--- config.mk ---
export PLATFORM = asap7
export DESIGN_NAME = exp_fix_collector
export DESIGN_NICKNAME = d
export VERILOG_FILES = /design/src/rtl/exp_fix_collector.sv
export SDC_FILE = /design/constraint.sdc
export NUM_CORES = 1
export LEC_CHECK = 0
export ABC_AREA = 0
export BUFFER_PORTS_ARGS = -buffer_cell BUFx4_ASAP7_75t_R
export CORE_MARGIN = 1
export CORE_UTILIZATION = 55
export CORNER = TC
export DETAILED_ROUTE_END_ITERATION = 12
export PLACE_DENSITY = 0.75
export REMOVE_ABC_BUFFERS = 1
export SLEW_MARGIN = 20
export SYNTH_ARGS = -nofsm -noshare
export SYNTH_HDL_FRONTEND = slang
export SYNTH_SLANG_ARGS = --single-unit
export TNS_END_PERCENT = 10
--- constraint.sdc ---
# times in ps, capacitances in fF
create_clock -name clk -period 1010 [get_ports clk]
set_input_delay 101 -clock clk [delete_from_list [all_inputs] [get_ports clk]]
set_output_delay 101 -clock clk [all_outputs]
set_load 10 [all_outputs]
--- src/rtl/exp_fix_collector.sv ---
// Collects exp-engine results on each rise of done, converts IEEE-754 single to
// saturating signed Q16.16, and buffers them for a valid/ready consumer.
module exp_fix_collector #(
  parameter int FIFO_DEPTH = 2,
  parameter int DROP_W     = 8
) (
  input  logic              clk,
  input  logic              reset,
  input  logic              done,
  input  logic [31:0]       result,
  input  logic              ready_out,
  output logic              valid_out,
  output logic [31:0]       q_out,
  output logic              sat_out,
  output logic [DROP_W-1:0] drop_cnt,
  output logic              busy
);

  localparam int PW = $clog2(FIFO_DEPTH);
  localparam int OW = PW + 2;

  logic          done_d;
  logic          req;
  logic          pop;
  logic          push;
  logic          accept;
  logic [OW-1:0] occ;

  logic          s1_v;
  logic [31:0]   s1_r;
  logic          s2_v;
  logic [31:0]   s2_q;
  logic          s2_sat;

  logic [32:0]   mem [FIFO_DEPTH];
  logic [PW-1:0] wr_ptr;
  logic [PW-1:0] rd_ptr;
  logic [PW:0]   count;
  logic [32:0]   head;

  // Conversion datapath signals
  logic          cv_s;
  logic [7:0]    cv_e;
  logic [23:0]   cv_mag;
  logic [31:0]   cv_abs;
  logic [31:0]   cv_shr;
  logic          cv_rbit;
  logic [31:0]   cv_q;
  logic          cv_sat;
  logic          cv_forced;

  assign req  = done & ~done_d;
  assign pop  = valid_out & ready_out;
  assign push = s2_v;

  // In-flight stages hold a reserved slot so a push can never find the FIFO full.
  assign occ    = OW'(count) + OW'(s1_v) + OW'(s2_v) - OW'(pop);
  assign accept = req && (occ < OW'(FIFO_DEPTH));

  always_ff @(posedge clk or posedge reset) begin
    if (reset) begin
      done_d <= 1'b0;
    end else begin
      done_d <= done;
    end
  end

  always_ff @(posedge clk or posedge reset) begin
    if (reset) begin
      drop_cnt <= '0;
    end else if (req && !accept && drop_cnt != '1) begin
      drop_cnt <= drop_cnt + 1'b1;
    end
  end

  always_ff @(posedge clk or posedge reset) begin
    if (reset) begin
      s1_v <= 1'b0;
      s1_r <= '0;
    end else begin
      s1_v <= accept;
      if (accept) begin
        s1_r <= result;
      end
    end
  end

  always_comb begin
    cv_s      = s1_r[31];
    cv_e      = s1_r[30:23];
    cv_mag    = {1'b1, s1_r[22:0]};
    cv_abs    = '0;
    cv_shr    = '0;
    cv_rbit   = 1'b0;
    cv_sat    = 1'b0;
    cv_forced = 1'b0;
    cv_q      = '0;
    if (cv_e == 8'd0) begin
      cv_abs = '0;
    end else if (cv_e == 8'd255 && s1_r[22:0] != 23'd0) begin
      cv_sat    = 1'b1;
      cv_forced = 1'b1;
    end else if (cv_e >= 8'd142) begin
      cv_sat    = 1'b1;
      cv_forced = 1'b1;
      cv_q      = cv_s ? 32'h8000_0000 : 32'h7FFF_FFFF;
    end else if (cv_e >= 8'd134) begin
      cv_abs = {8'd0, cv_mag} << 3'(cv_e - 8'd134);
    end else if (cv_e >= 8'd110) begin
      // Round half away from zero: the sign is applied after rounding the magnitude.
      cv_shr  = {8'd0, cv_mag} >> 5'(8'd134 - cv_e);
      cv_rbit = cv_mag[5'(5'(8'd134 - cv_e) - 5'd1)];
      cv_abs  = cv_shr + {31'd0, cv_rbit};
    end
    if (!cv_forced) begin
      cv_q = cv_s ? (32'd0 - cv_abs) : cv_abs;
    end
  end

  always_ff @(posedge clk or posedge reset) begin
    if (reset) begin
      s2_v   <= 1'b0;
      s2_q   <= '0;
      s2_sat <= 1'b0;
    end else begin
      s2_v <= s1_v;
      if (s1_v) begin
        s2_q   <= cv_q;
        s2_sat <= cv_sat;
      end
    end
  end

  always_ff @(posedge clk) begin
    if (push) begin
      mem[wr_ptr] <= {s2_sat, s2_q};
    end
  end

  always_ff @(posedge clk or posedge reset) begin
    if (reset) begin
      wr_ptr <= '0;
      rd_ptr <= '0;
      count  <= '0;
    end else begin
      if (push) begin
        wr_ptr <= wr_ptr + 1'b1;
      end
      if (pop) begin
        rd_ptr <= rd_ptr + 1'b1;
      end
      case ({push, pop})
        2'b10:   count <= count + 1'b1;
        2'b01:   count <= count - 1'b1;
        default: count <= count;
      endcase
    end
  end

  assign head      = mem[rd_ptr];
  assign valid_out = (count != '0);
  assign q_out     = valid_out ? head[31:0] : '0;
  assign sat_out   = valid_out ? head[32] : 1'b0;
  assign busy      = s1_v | s2_v;

endmodule

==> out/metrics.yaml, run 1 <==
critical_path:
  cp_max_fo: 58
  path_class: "flop to flop"
  crit_arrival_ps: 937
  crit_path_end_kind: "flop"
  crit_path_start_kind: "flop"
  required_ps: 1076
logic_synthesis:
  seq_area_frac_synth_pct: 30.5
  synth.distinct_cells: 49
  synthTopCellsByArea: "DFFASRHQNx1 19%, DFFHQNx1 12%, NAND2x1 7.3%"
  yosysTopAreaCell: "DFFASRHQNx1"
  yosysTopAreaCellShare_pct: 18.6
  postSynth.asyncResetShare_pct: 54.8
  syn-cell-area_um2: 163
  avgSynthCellArea_um2: 0.126
  synth.yosys.warnings: 1
  syn_inst: 1296
  ys_seq_elements: 146
  synth_flop_cell: "DFFASRHQNx1"
routing:
  drc: 0
  wl_um: 3400
  m3_wirelength_um: 1750
  route.m4.wl_um: 332
  detail_route.wl_per_cell_um: 2.21
  wl_m2_um: 1250
  drt-initial-drc-count: 376
  via_per_inst: 7.93
  drtAntennaViolNets: 0
  vias: 12200
  first_pass_iters: 4
timing:
  rsz0062_at_grt: "no"
  min_period_over_period_pct: 86.3
  fin_worst_skew_ps: 9.28
  finalSetupTns_ps: 0
  finalWorstSetupSlack_ps: 139
  slew_violations: 0
  fmax_ghz: 1.15
  slew_headroom_pct: 27.7
  period_minus_slack_ps: 871
  setup_viol: 0
  finalHoldViolations: 0
  tightest_slew_ps: 231
clock_tree:
  post_cts_hold_buffer_count: 0
  cts_resized: 0
  numCtsBuffers: 17
  cts_setup_buffers: 0
  clkLatencyLatePin_ps: 89
  h-tree-depth: 4
  tritoncts: "built"
  cts-root-buf: "BUFx4"
  path_clk_slew_ps: 17
  cts.sink_count: 146
  cts_buffer_depth: 2
run_status:
  status: "finished clean"
layout:
  syn_to_final_growth_pct: 9.73
  final_area_um2: 179
  final_cell_mix: "136 x NAND2x1, 96 x OA21x2, 93 x INVx1, 93 x AO21x1"
  antenna_cells: 0
  final_common_cell: "NAND2x1"
  seq_area_um2: 49.6
  fin_nets: 1433
  drive_gt1_share_pct: 33.9
  n_fill_cell: 1610
  multiInputGateArea_um2: 101
power:
  p_per_area_nw_per_um2: 7030
  p_leak_nw: 141
  switching_power_mw: 0.552
  clockPowerShare_pct: 14.4
  pwr-share-seq_pct: 27.2
  intPower_mw: 0.703
  switching_share_pct: 44.0
  ir_drop_v: 0.00246
  comb_power_share_pct: 58.4
global_route:
  grt_max_degree: 81
  grt_pass1_vias: 10600
  grt-ovfl-total: 0
  grtUsageTotal_pct: 11.1
  grt_pass1_wl_um: 5340
placed_design:
  io_buffer_count: 78
  globalplace.congestion: 0.631
  place_hpwl_um: 2530
  dpl_worst_slack_ps: 151
  placed_cell_area_um2: 171
die:
  die_h_um: 19.2
  start_util_pct: 55.7
  dieArea_um2: 369
  core-area_um2: 292
  num_io_pins: 79
  placementRows: 63
  fp.dieW_um: 19.2
job:
  cap_violations: 0
worst_hold_path:
  hp-class: "input port to flop"
power by group through the flow:
stage	sequential [mW]	combinational, mW	clock [mW]
floorplan	0.364	0.600	0
global placement	0.350	0.716	0
detailed placement	0.351	0.720	0
CTS	0.346	0.721	0.182
global route	0.346	0.761	0.187
finish	0.342	0.733	0.180
cell usage after synthesis (3+ instances only):
cell type	instances
NAND2x1	136
OA21x2	96
INVx1	94
AO21x1	93
DFFASRHQNx1	80
AND3x1	79
BUFx2	75
AOI21x1	69
OR2x2	67
DFFHQNx1	66
OA211x2	66
AND2x2	53
NOR2x1	50
OR3x1	44
XNOR2x2	29
OAI21x1	21
OR4x1	21
AND4x1	16
AOI22x1	12
AOI211x1	10
NAND3x1	10
NOR3x1	10
BUFx3	9
AO221x1	7
AOI221x1	7
BUFx6f	7
OA33x2	7
OR5x1	7
AO31x2	6
OA22x2	6
AND5x1	5
AO22x1	5
AO32x1	5
XOR2x2	4
OA31x2	3
OAI22x1	3
XNOR2x1	3
registers in the layout, indices dropped and copies added (netlist names), 2 cells and up:
name and cells:
count 2, s1_r 32, s2_q 32, drop_cnt 8
mem 66
kinds of logic (layout without fill, tap and decap cells):
| family | count (synthesis) | in the layout | share of synthesized area [%] |
|---|---|---|---|
| AOI/OAI and AO/OA | 421 | 421 | 29.9 |
| xor gates and xnor gates | 36 | 36 | 3.57 |
| buffers and inverters | 187 | 222 | 7.19 |
| DFF | 146 | 146 | 30.5 |
| other | 1 | 80 | 0.0269 |
| and+or+nand+nor | 505 | 505 | 28.9 |
layer usage:
metal / vias up / global-route usage, % / part of all wire, %
M7: - / 0 / 0
M4: 79 / 2.54 / 9.8
M2: 6720 / 25.8 / 37
M3: 695 / 23.5 / 51
M1: 4689 / - / -
M6: 0 / 0 / 0
M5: 0 / 2.18 / 2.1
final timing paths:
check	end	cells past startpoint	slack (ps)	startpoint
max	s2_q[28]	14	139	s1_r[24]
min	done_d	1	23	done
max reg2reg	s2_q[28]	14	139	s1_r[24]
min reg2reg	mem[0][32]	1	54	mem[0][32]
max in group asynchronous	s2_q[1]	4	878	reset
min in group asynchronous	s1_r[13]	3	43	reset
cell type report:
| cell class | instances | area share (%) |
|---|---|---|
| Tie cell | 80 | 1.96 |
| Clock buffer | 23 | 2.69 |
| Inverter | 95 | 2.34 |
| Sequential cell | 146 | 27.8 |
| Timing Repair Buffer | 95 | 5.62 |
| Tap cell | 126 | 2.06 |
| Clock inverter | 9 | 0.784 |
| Multi-Input combinational cell | 962 | 56.8 |
worst max-delay path, stage by stage (launching register included):
cell	delay, ps
DFFASRHQNx1	115
BUFx3	99
AOI211x1	67
OR2x2	39
AOI21x1	32
NAND2x1	14
AO33x2	47
OR5x1	109
XNOR2x2	47
OA22x2	27
AND4x1	57
AND4x1	76
AND3x2	55
AO21x1	21
AO32x1	24
per-stage QoR:
stage | instances | hold WS, ps | power [mW] | util (%)
floorplan | 1283 | 52.3 | 0.965 | -
CTS | 1532 | 23.9 | 1.25 | 60.8
detailed placement | 1500 | 53.9 | 1.07 | 58.7
global route | 1536 | 17.1 | 1.29 | 61.1
finish | 1536 | 23.3 | 1.26 | 61.1
global placement | 1500 | 53.5 | 1.07 | 58.7
No activity file was read; power rests on OpenSTA's default activity.
==> run 2, diff against run 1 <==
RECOVER_POWER = 100   (was default)
==> out/metrics.yaml, run 2 (synthesis gave the netlist of run 1 again) <==
run_status:
  status: "finished clean"
critical_path:
  crit_path_start_kind: "flop"
  crit_arrival_ps: 996
  required_ps: 1076
  path_class: "flop to flop"
  cp_max_fo: 58
  crit_path_end_kind: "flop"
routing:
  wl_m2_um: 1250
  m3_wirelength_um: 1750
  route.m4.wl_um: 347
  detail_route.wl_per_cell_um: 2.22
  via_per_inst: 7.94
  wl_um: 3410
  drtAntennaViolNets: 0
  drt-initial-drc-count: 364
  drc: 0
  vias: 12200
  first_pass_iters: 4
power:
  p_leak_nw: 136
  switching_power_mw: 0.552
  clockPowerShare_pct: 14.5
  p_per_area_nw_per_um2: 7030
  pwr-share-seq_pct: 27.5
  comb_power_share_pct: 57.9
  switching_share_pct: 44.5
  intPower_mw: 0.689
  ir_drop_v: 0.00240
timing:
  setup_viol: 0
  fin_worst_skew_ps: 9.92
  min_period_over_period_pct: 92.1
  finalWorstSetupSlack_ps: 79.9
  fmax_ghz: 1.08
  whs_ps: 22.5
  slew_headroom_pct: 3.76
  period_minus_slack_ps: 930
  finalSetupTns_ps: 0
  finalHoldViolations: 0
  rsz0062_at_grt: "no"
  tightest_slew_ps: 308
  slew_violations: 0
clock_tree:
  clkLatencyLatePin_ps: 89
  tritoncts: "built"
  h-tree-depth: 4
  cts_resized: 0
  cts_buffer_depth: 2
  cts-root-buf: "BUFx4"
  cts.sink_count: 146
  numCtsBuffers: 17
  path_clk_slew_ps: 17
  post_cts_hold_buffer_count: 0
  cts_setup_buffers: 0
layout:
  n_fill_cell: 1638
  fin_nets: 1433
  final_common_cell: "NAND2x1"
  largest_reg_flops: 66
  largest_register: "mem"
  drive_gt1_share_pct: 33.7
  syn_to_final_growth_pct: 8.46
  top_regs: "mem: 66 flops, s1_r: 32 flops, s2_q: 32 flops"
  antenna_cells: 0
  final_cell_mix: "136 x NAND2x1, 96 x OA21x2, 94 x INVx1, 93 x AO21x1"
die:
  core-area_um2: 292
  dieArea_um2: 369
  fp.dieW_um: 19.2
  start_util_pct: 55.7
  die_h_um: 19.2
  num_io_pins: 79
  placementRows: 63
worst_hold_path:
  hp-class: "input port to flop"
placed_design:
  io_buffer_count: 78
  place_hpwl_um: 2530
  globalplace.congestion: 0.631
  dpl_worst_slack_ps: 151
global_route:
  grt_pass1_wl_um: 5340
  grtUsageTotal_pct: 11.1
  grt_pass1_vias: 10600
  grt_max_degree: 81
  grt-ovfl-total: 0
job:
  cap_violations: 0
## run 2: path summary, 6_finish.rpt
check | start | end | slack, ps | cells after the start
min in group asynchronous | reset | s1_r[13] | 50 | 3
max in group asynchronous | reset | s2_q[1] | 829 | 4
hold reg to reg | mem[0][11] | mem[0][11] | 53 | 1
setup reg to reg | s1_r[24] | s2_q[28] | 80 | 14
setup / recovery | s1_r[24] | s2_q[28] | 80 | 14
hold / removal | done | done_d | 22 | 1
## run 2: cell type report
cell class	count	area (um^2)	area share [%]
clock buffers	23	4.80	2.72
clock inverters	9	1.40	0.793
inverters	95	4.17	2.36
multi-input cells	962	101	57.3
flip-flops and latches	146	49.6	28.1
well taps	126	3.67	2.08
tie cells	80	3.50	1.98
repair buffers	95	8.16	4.63
## run 2: worst max-delay path, stage by stage (launching register included)
cell	delay, ps
DFFASRHQNx1	115
BUFx2	130
AOI211x1	79
OR2x2	41
AOI21x1	32
NAND2x1	14
AO33x2	47
OR5x1	110
XNOR2x2	47
OA22x2	27
AND4x1	57
AND4x1	77
AND3x1	56
AO21x1	24
AO32x1	24
## run 2: power by group through the flow
stage	Clock [mW]	Combinational (mW)	Sequential [mW]
CTS	0.182	0.721	0.346
finish	0.180	0.718	0.342
detailed placement	0	0.720	0.351
global route	0.187	0.746	0.346
global placement	0	0.716	0.350
floorplan	0	0.600	0.364
## run 2: metal layers
layer	vias up	part of all wire, %	GRT usage, %
M3	726	51	23.5
M2	6719	37	25.8
M4	69	10	2.54
M7	-	0	0
M5	0	2.0	2.18
M6	0	0	0
M1	4689	-	-
## run 2: per-stage QoR
stage / total power, mW / std cells / instance area, um^2 / utilization [%]
final: 1.24 / 1536 / 176 / 60.4
after global placement: 1.07 / 1500 / 171 / 58.7
after CTS: 1.25 / 1532 / 178 / 60.8
after global routing: 1.28 / 1536 / 176 / 60.4
after detailed placement: 1.07 / 1500 / 171 / 58.7
after floorplan: 0.965 / 1283 / 159 / -
==> run 3, diff against run 2 <==
ABC_AREA = 1   (was 0)
CAP_MARGIN = 40   (was default)
==> out/metrics.yaml, run 3 <==
timing:
  tightest_slew_ps: 283
  min_period_over_period_pct: 86.7
  slew_violations: 0
  rsz0062_at_grt: "no"
  whs_ps: 19.0
  finalHoldViolations: 0
  finalSetupTns_ps: 0
  slew_headroom_pct: 11.6
  fin_worst_skew_ps: 9.62
  fmax_ghz: 1.14
  period_minus_slack_ps: 876
  setup_viol: 0
die:
  placementRows: 66
  core-area_um2: 320
  die_h_um: 20.1
  fp.dieW_um: 20.1
  dieArea_um2: 402
  start_util_pct: 56.0
  num_io_pins: 79
logic_synthesis:
  synth.yosys.warnings: 1
  syn-cell-area_um2: 179
  yosysTopAreaCell: "DFFASRHQNx1"
  avgSynthCellArea_um2: 0.118
  synth.distinct_cells: 42
  synth.most_common_cell: "NOR2x1"
  postSynth.asyncResetShare_pct: 54.8
  syn_inst: 1525
  yosysTopAreaCellShare_pct: 16.9
  synth_flop_cell: "DFFASRHQNx1"
  ys_seq_elements: 146
  synthTopCellsByArea: "DFFASRHQNx1 17%, NOR2x1 11%, DFFHQNx1 11%"
  yosys-top-cells-count: "234 x NOR2x1, 189 x NAND2x1, 175 x INVx1"
  seq_area_frac_synth_pct: 27.6
routing:
  vias: 12500
  via_per_inst: 7.05
  wl_m2_um: 1370
  first_pass_iters: 4
  detail_route.wl_per_cell_um: 1.99
  drt-initial-drc-count: 225
  drc: 0
  m3_wirelength_um: 1860
  wl_um: 3550
  drtAntennaViolNets: 0
  route.m4.wl_um: 250
clock_tree:
  cts_buffer_depth: 2
  path_clk_slew_ps: 17
  numCtsBuffers: 17
  cts_resized: 0
  h-tree-depth: 4
  cts-root-buf: "BUFx4"
  tritoncts: "built"
  post_cts_hold_buffer_count: 0
  cts.sink_count: 146
  clkLatencyLatePin_ps: 90
  cts_setup_buffers: 0
global_route:
  grtUsageTotal_pct: 10.8
  grt_pass1_vias: 11300
  grt_max_degree: 59
  grt_pass1_wl_um: 5660
  grt-ovfl-total: 0
critical_path:
  cp_slowest_stage_delay_ps: 135
  worstPathCellList: "BUFx2 > INVx1 > AO21x1 > OA21x2 > AO21x1 > INVx1 > NAND3x1 > OAI21x1 > AOI21x1 > NAND2x1 > NOR2x1 > NAND3x1 > NOR2x1 > AOI21x1 > XNOR2x2 > AOI21x1"
  crit_path_start_kind: "flop"
  crit_path_start: "s1_r[24]"
  r2r-start: "s1_r[24]"
  cpMostUsedCell: "AOI21x1"
  cp_max_fo: 40
  required_ps: 1075
  crit_arrival_ps: 941
  cp_slowest_cell: "INVx1"
  critPathTopFamily: "buffers and inverters"
  path_class: "flop to flop"
  path_buf_inv: 3
  crit_path_end_kind: "flop"
run_status:
  status: "finished clean"
layout:
  largest_reg_flops: 66
  final_cell_mix: "234 x NOR2x1, 189 x NAND2x1, 177 x INVx1, 134 x OAI21x1, 115 x AO21x1"
  syn_to_final_growth_pct: 7.15
  top_regs: "mem: 66 flops, s1_r: 32 flops, s2_q: 32 flops"
  fin_nets: 1669
  drive_gt1_share_pct: 22.1
  final_common_cell: "NOR2x1"
  antenna_cells: 0
  largest_register: "mem"
  n_fill_cell: 1800
worst_hold_path:
  hp-class: "input port to flop"
  min_from: "done"
job:
  cap_violations: 0
placed_design:
  globalplace.congestion: 0.604
  io_buffer_count: 78
  place_hpwl_um: 2800
run 3: cell types whose count changed after synthesis, moves of 18 or more:
cell / change
OA211x2: -28
OR3x1: -29
OR2x2: -61
AND3x1: -49
INVx1: +81
BUFx2: -18
OA21x2: -33
AOI21x1: +32
NOR2x1: +184
OAI21x1: +113
NAND2x1: +53
XNOR2x2: -25
AO21x1: +22
OR4x1: -20
run 3: metrics by stage:
| stage | setup WS [ps] | instance area [um^2] | utilization (%) | instances |
|---|---|---|---|---|
| finish | 134 | 192 | 60.0 | 1778 |
| global route | 110 | 192 | 60.0 | 1778 |
| CTS | 210 | 194 | 60.5 | 1776 |
| detailed placement | 208 | 188 | 58.7 | 1744 |
| global placement | 220 | 187 | 58.4 | 1741 |
| floorplan | 124 | 175 | - | 1521 |
run 3: worst paths after layout:
path	end	slack, ps	cells after the start
max	s2_q[19]	134	16
min	done_d	19	1
max reg2reg	s2_q[19]	134	16
min reg2reg	s2_q[7]	58	1
max in group asynchronous	s2_q[19]	723	3
min in group asynchronous	s1_r[1]	81	2
run 3: layer usage:
layer	track usage, %	part of all wire [%]
M7	0	0
M6	0	0
M5	2.06	2.0
M4	2.40	7.1
M3	22.7	52
M2	24.9	39
run 3: cell families after synthesis:
logic type	count (synthesis)	synth area share, %
flip-flops	146	27.6
AND/OR/NAND/NOR	603	31.7
other	1	0.0244
buffers and inverters	274	9.41
AO/OA/AOI/OAI	473	28.7
XOR/XNOR	28	2.53
run 3: worst reg2reg max path, stage delays in order (launching register included):
cell and delay, ps:
DFFASRHQNx1 64, BUFx2 98, INVx1 140, AO21x1 54
OA21x2 30, AO21x1 74, INVx1 112, NAND3x1 25
OAI21x1 22, AOI21x1 33, NAND2x1 30, NOR2x1 29
NAND3x1 50, NOR2x1 23, AOI21x1 16, XNOR2x2 39
AOI21x1 12
run 3: layout make-up:
class / instances / area, um^2 / share of cell area (%)
multi-input cells: 1104 / 113 / 58.6
inverters: 191 / 8.62 / 4.48
clock buffers: 21 / 4.02 / 2.09
clock inverters: 11 / 1.56 / 0.812
tie cells: 80 / 3.50 / 1.82
well taps: 132 / 3.85 / 2.00
flip-flops and latches: 146 / 49.6 / 25.8
repair buffers: 93 / 8.38 / 4.36
Power of run 3 is left out: the tool's default activity adds up to more than one toggle a clock period on the data nets, which glitch-free logic cannot reach.
